<file path="src/rtl/router_pkg.sv">
// Shared constants and types for the router output-port logic.
// Port indices follow the mesh orientation used by route computation.
package router_pkg;

  localparam int DEF_N_IN   = 5;
  localparam int DEF_ADDR_W = 10;
  localparam int DEF_FLIT_W = 32;

  localparam int LOCAL = 0;
  localparam int NORTH = 1;
  localparam int EAST  = 2;
  localparam int SOUTH = 3;
  localparam int WEST  = 4;

  typedef enum logic {
    IDLE = 1'b0,
    XFER = 1'b1
  } arb_state_t;

endpackage

</file>
<file path="src/rtl/router_out_port_arbiter_picker.sv">
// Round-robin pick: first requester at or after the pointer,
// wrapping modulo N.
module rr_priority_picker
  import router_pkg::*;
#(
  parameter int N  = DEF_N_IN,
  parameter int IW = $clog2(N)
) (
  input  logic [N-1:0]  req_i,
  input  logic [IW-1:0] ptr_i,
  output logic [N-1:0]  pick_o,
  output logic [IW-1:0] idx_o,
  output logic          any_o
);

  int   j;
  logic found;

  always_comb begin
    pick_o = '0;
    idx_o  = '0;
    found  = 1'b0;
    j      = 0;
    for (int k = 0; k < N; k++) begin
      j = int'(ptr_i) + k;
      if (j >= N) j = j - N;
      if (!found && req_i[j]) begin
        found     = 1'b1;
        pick_o[j] = 1'b1;
        idx_o     = IW'(j);
      end
    end
  end

  assign any_o = |req_i;

endmodule

</file>
<file path="src/rtl/router_out_port_arbiter.sv">
// Output-port arbiter: round-robin grant held for a whole packet,
// muxing the granted input's flit stream onto the output link.
module router_out_port_arbiter
  import router_pkg::*;
#(
  parameter int N_IN    = DEF_N_IN,
  parameter int ADDR_W  = DEF_ADDR_W,
  parameter int FLIT_W  = DEF_FLIT_W,
  parameter int TIMEOUT = 64
) (
  input  logic                     clk,
  input  logic                     rst_n,
  input  logic [N_IN-1:0]          in_req,
  input  logic [N_IN*ADDR_W-1:0]   in_src_addr,
  input  logic [N_IN-1:0]          in_valid,
  input  logic [N_IN-1:0]          in_last,
  input  logic [N_IN*FLIT_W-1:0]   in_data,
  output logic [N_IN-1:0]          in_ready,
  output logic                     out_valid,
  output logic                     out_last,
  output logic [FLIT_W-1:0]        out_data,
  input  logic                     out_ready,
  output logic [N_IN-1:0]          grant,
  output logic [$clog2(N_IN)-1:0]  grant_id,
  output logic                     busy,
  output logic [ADDR_W-1:0]        out_src_addr,
  output logic [15:0]              flit_cnt,
  output logic                     timeout_err
);

  localparam int IW = $clog2(N_IN);
  localparam logic [15:0] IDLE_MAX = 16'(TIMEOUT - 1);

  arb_state_t        state_q;
  logic [N_IN-1:0]   grant_q;
  logic [IW-1:0]     gid_q;
  logic [IW-1:0]     ptr_q;
  logic              busy_q;
  logic              terr_q;
  logic [ADDR_W-1:0] src_q;
  logic [15:0]       cnt_q;
  logic [15:0]       idle_q;

  logic [N_IN-1:0]   pick;
  logic [IW-1:0]     pick_id;
  logic              any_req;
  logic [ADDR_W-1:0] pick_src;
  logic              req_g;
  logic              hs;
  logic              to_fire;
  logic              rel;
  logic [15:0]       cnt_d;
  logic [IW-1:0]     ptr_d;

  rr_priority_picker #(
    .N (N_IN)
  ) u_pick (
    .req_i  (in_req),
    .ptr_i  (ptr_q),
    .pick_o (pick),
    .idx_o  (pick_id),
    .any_o  (any_req)
  );

  // grant_q is zero outside XFER, so the mux idles at zero.
  always_comb begin
    out_valid = 1'b0;
    out_last  = 1'b0;
    out_data  = '0;
    req_g     = 1'b0;
    pick_src  = '0;
    for (int i = 0; i < N_IN; i++) begin
      if (grant_q[i]) begin
        out_valid = in_valid[i];
        out_last  = in_last[i];
        out_data  = in_data[i*FLIT_W +: FLIT_W];
        req_g     = in_req[i];
      end
      if (pick[i]) begin
        pick_src = in_src_addr[i*ADDR_W +: ADDR_W];
      end
    end
  end

  assign in_ready = grant_q & {N_IN{out_ready}};
  assign hs       = out_valid & out_ready;

  // Tail handshake wins over abort; abort wins over timeout.
  assign to_fire = !hs && req_g && (idle_q == IDLE_MAX);
  assign rel     = (hs && out_last) || (!hs && !req_g)
                 || to_fire;

  assign cnt_d = (cnt_q == 16'hFFFF) ? cnt_q
                                     : cnt_q + 16'd1;
  assign ptr_d = (gid_q == IW'(N_IN - 1)) ? '0
                                          : gid_q + IW'(1);

  always_ff @(posedge clk or negedge rst_n) begin
    if (!rst_n) begin
      state_q <= IDLE;
      grant_q <= '0;
      gid_q   <= '0;
      ptr_q   <= '0;
      busy_q  <= 1'b0;
      terr_q  <= 1'b0;
      src_q   <= '0;
      cnt_q   <= '0;
      idle_q  <= '0;
    end else begin
      terr_q <= 1'b0;
      unique case (state_q)
        IDLE: begin
          if (any_req) begin
            state_q <= XFER;
            grant_q <= pick;
            gid_q   <= pick_id;
            src_q   <= pick_src;
            cnt_q   <= '0;
            idle_q  <= '0;
            busy_q  <= 1'b1;
          end
        end
        XFER: begin
          if (hs) cnt_q <= cnt_d;
          if (rel) begin
            state_q <= IDLE;
            grant_q <= '0;
            gid_q   <= '0;
            busy_q  <= 1'b0;
            ptr_q   <= ptr_d;
            terr_q  <= to_fire;
          end else if (hs) begin
            idle_q <= '0;
          end else begin
            idle_q <= idle_q + 16'd1;
          end
        end
      endcase
    end
  end

  assign grant        = grant_q;
  assign grant_id     = gid_q;
  assign busy         = busy_q;
  assign out_src_addr = src_q;
  assign flit_cnt     = cnt_q;
  assign timeout_err  = terr_q;

endmodule

</file>
<file path="config.mk">
export PLATFORM = ihp-sg13g2
export DESIGN_NAME = router_out_port_arbiter
export DESIGN_NICKNAME = d
export VERILOG_FILES = /design/src/rtl/router_pkg.sv /design/src/rtl/router_out_port_arbiter_picker.sv /design/src/rtl/router_out_port_arbiter.sv
export SDC_FILE = /design/constraint.sdc
export NUM_CORES = 1
export LEC_CHECK = 0
export ABC_AREA = 1
export BUFFER_PORTS_ARGS = -buffer_cell sg13g2_buf_2
export CORE_MARGIN = 18
export CORE_UTILIZATION = 49
export CTS_CLUSTER_SIZE = 7
export DETAILED_ROUTE_END_ITERATION = 7
export PLACE_DENSITY = 0.83
export SLEW_MARGIN = 20
export SYNTH_ARGS = -nofsm -noshare
export SYNTH_HDL_FRONTEND = slang
export SYNTH_SLANG_ARGS = --single-unit
</file>
<file path="constraint.sdc">
create_clock -name clk -period 2.6 [get_ports clk]
set_clock_uncertainty 0.15 [all_clocks]
set_input_delay 0.39 -clock clk [delete_from_list [all_inputs] [get_ports clk]]
set_output_delay 0.39 -clock clk [all_outputs]
set_load 0.005 [all_outputs]
</file>
==> impl_metrics.env <==
export IMPL_cp_max_fo=8
export IMPL_cts_tree="done"
export IMPL_min_from="idle_q[0]"
export IMPL_hold_viol_final=0
export IMPL_worstPathArrival_ns=2.28
export IMPL_wire_per_inst_um=25.78
export IMPL_drv_slew=0
export IMPL_whs_path_depth=2
export IMPL_syn_inst=856
export IMPL_die_y_um=176.1
export IMPL_tap_cells=0
export IMPL_peakVddDrop_v=0.009456
export IMPL_rr_startpoint="ptr_q[2]"
export IMPL_hold_buffers=0
export IMPL_cts_root_buf="buf_8"
export IMPL_antenna_found_initial=0
export IMPL_power_density_nw_per_um2=418.9
export IMPL_drtIter0Drc=470
export IMPL_fin_area_um2=12520
export IMPL_startpoint_type="flop"
export IMPL_period_needed_ns=2.376
export IMPL_synth_mux_area_frac=0
export IMPL_io_pins=303
export IMPL_grt_overflow_total=0
export IMPL_ys_seq_area_frac=0.2801
export IMPL_diodes=0
export IMPL_p_total_uw=5246
export IMPL_worstSetupPathType="reg -> reg"
export IMPL_place_congestion=0.5988
export IMPL_holdPathEnd="idle_q[1]"
export IMPL_crit_start="ptr_q[2]"
export IMPL_synth_simple_area_share=0.4036
export IMPL_clock_path_buffers=2
export IMPL_start_util=0.5063
export IMPL_tightest_slew_ns=0.4433
export IMPL_wl_mm=30.63
export IMPL_synth_compound_area_frac=0.1917
export IMPL_end_kind="flop"
export IMPL_vias=6818
export IMPL_clk_pin_slew_worst_paths_ns=0.03
export IMPL_synth_nets=1084
export IMPL_area_growth_pct=30.11
export IMPL_io_buffers=302
export IMPL_drc=0
export IMPL_grt_setup_unrepaired="false"
export IMPL_grt_pass1_wl_mm=44.52
export IMPL_synth_area_um2=9624
export IMPL_tns_ns=0
export IMPL_layout_drive_gt1_share=0.3182
export IMPL_synth_xor_area_share=0.006035
export IMPL_min_period_over_period=0.9138
export IMPL_cts_max_level=3
export IMPL_rows=36
export IMPL_rr_worst_depth=16
export IMPL_grt_max_degree=9
export IMPL_synthTopCellsByArea="dfrbpq_1 (28%), nand2_1 (17%), a22oi_1 (7.9%)"
export IMPL_dr_pass1_iters=5
export IMPL_core_um2=19010
export IMPL_cts_buffers=9
export IMPL_fp_dieArea_um2=31030
export IMPL_synth_main_ff_cell="dfrbpq_1"
export IMPL_die_w_um=176.1
export IMPL_max_slew_margin=0.8232
export IMPL_synth_area_per_cell_um2=11.24
export IMPL_min_path_type="reg -> reg"
export IMPL_synth_distinct_cells=31
export IMPL_synth_seq_cells=55
export IMPL_postPlaceCellArea_um2=12300
export IMPL_reg2reg_to="out_src_addr[7]"
export IMPL_critPathRequiredTime_ns=2.51
export IMPL_clock_latency_ns=0.17
export IMPL_fmax_ghz=0.4209
export IMPL_dp_hpwl_mm=26.59
export IMPL_status="finished clean"
export IMPL_maxCapViolCount=0
export IMPL_drv_fanout=0
export IMPL_yosysTopAreaCell="dfrbpq_1"
export IMPL_grt_usage=0.1254
export IMPL_synth_comb_area_leader="simple AND/OR/NAND/NOR gates"
export IMPL_viasPerCell=5.739
export IMPL_nets=1417
export IMPL_setup_viol=0
export IMPL_synth_top_area_share=0.2801
export IMPL_p_leak_uw=0.4719
export IMPL_clkSinkCount=55
export IMPL_rrSetupSlack_ns=0.22
export IMPL_ant_nets=0
export IMPL_grt_pass1_vias=6425
export IMPL_ys_warn_count=1
logic make-up (layout without fill, tap and decap cells):
| group | count (synthesis) | count (layout) |
|---|---|---|
| simple gates | 459 | 459 |
| flops | 55 | 55 |
| compound gates | 188 | 188 |
| buf+inv | 150 | 482 |
| xor+xnor | 4 | 4 |
flip-flops by register name, summed over array words and instances (netlist names):
register	flops
flit_cnt	16
idle_q	16
out_src_addr	10
grant	5
ptr_q	3
grant_id	2
busy	1
state_q	1
timeout_err	1
where the power goes:
group / internal [µW] / switching (µW)
clock network: 256 / 198
logic: 1230 / 2020
registers: 1440 / 103
area by class of cell:
class / instances / area, µm²
multi-input cells: 651 / 5788
clock buffers: 9 / 212.3
flip-flops and latches: 55 / 2694
fillers: 1067 / 6486
repair buffers: 379 / 3302
clock inverters: 1 / 5.443
inverters: 93 / 518.9
cell usage in the layout, fill, tap and decap left out, drive strengths merged:
cell / n
buf: 388
nand2: 267
inv: 94
a22oi: 70
o21ai: 64
nor2: 59
dfrbpq: 55
a21oi: 52
nand3: 36
nor3: 31
nand4: 24
nor2b: 20
nand2b: 15
nand3b: 5
xnor2: 3
nor4: 1
and3: 1
xor2: 1
a21o: 1
a221oi: 1
critical path, cell delays in order (launching register included):
cell      delay (ns)
dfrbpq_1        0.29
xor2_1          0.24
nand2_2         0.14
nand2_1         0.06
nand3_1         0.11
nand2_1         0.07
nand2_2         0.10
nand3_1         0.08
buf_1           0.14
nor3_1          0.06
nor2_1          0.08
nand3_1         0.31
buf_1           0.17
nand2_1         0.05
nand2_1         0.06
nor3_1          0.12
nor2b_1         0.05
cells in the mapped netlist, types with 2 or more instances:
cell	count
buf_2	3
nor2_1	50
buf_8	7
inv_1	90
o21ai_1	64
nor2_2	9
buf_1	39
dfrbpq_1	55
nand2b_1	15
nor3_2	6
nor2b_1	12
a21oi_1	51
buf_4	7
inv_4	2
nand2_1	229
nand3b_1	5
xnor2_1	3
nand2_2	38
a22oi_1	70
nor2b_2	8
nand3_1	36
nor3_1	25
nand4_1	24
layer usage:
| metal | vias up | track usage | routed length (µm) |
|---|---|---|---|
| Metal1 | 3534 | - | - |
| Metal4 | 2 | 0.003653 | 1313 |
| Metal5 | - | 0 | 34 |
| Metal2 | 3055 | 0.2996 | 14480 |
| Metal3 | 227 | 0.2086 | 14800 |
stage by stage:
stage,utilization,cells,hold WS [ns],setup slack (ns)
global placement,0.6473,1178,0.1425,0.3683
CTS,0.6587,1188,0.1582,0.2996
global route,0.6587,1188,0.1824,0.003691
finish,0.6587,1188,0.1607,0.2241
floorplan,-,856,0.1314,0.7550
detailed placement,0.6473,1178,0.1478,0.3247
repair_timing:
action	4_1_cts	5_1_grt
resized for setup	0	0
endpoints found under the setup margin	0	1
setup buffers	0	0
worst max-delay path by stage:
stage	to	cells past startpoint	slack, ns
finish	out_src_addr[7]	16	0.22
floorplan	flit_cnt[11]	21	0.76
detailed placement	out_src_addr[7]	16	0.32
CTS	out_src_addr[7]	17	0.30
global placement	out_src_addr[1]	15	0.37
global route	out_src_addr[5]	16	0.004
No activity file was read; power rests on OpenSTA's default activity.
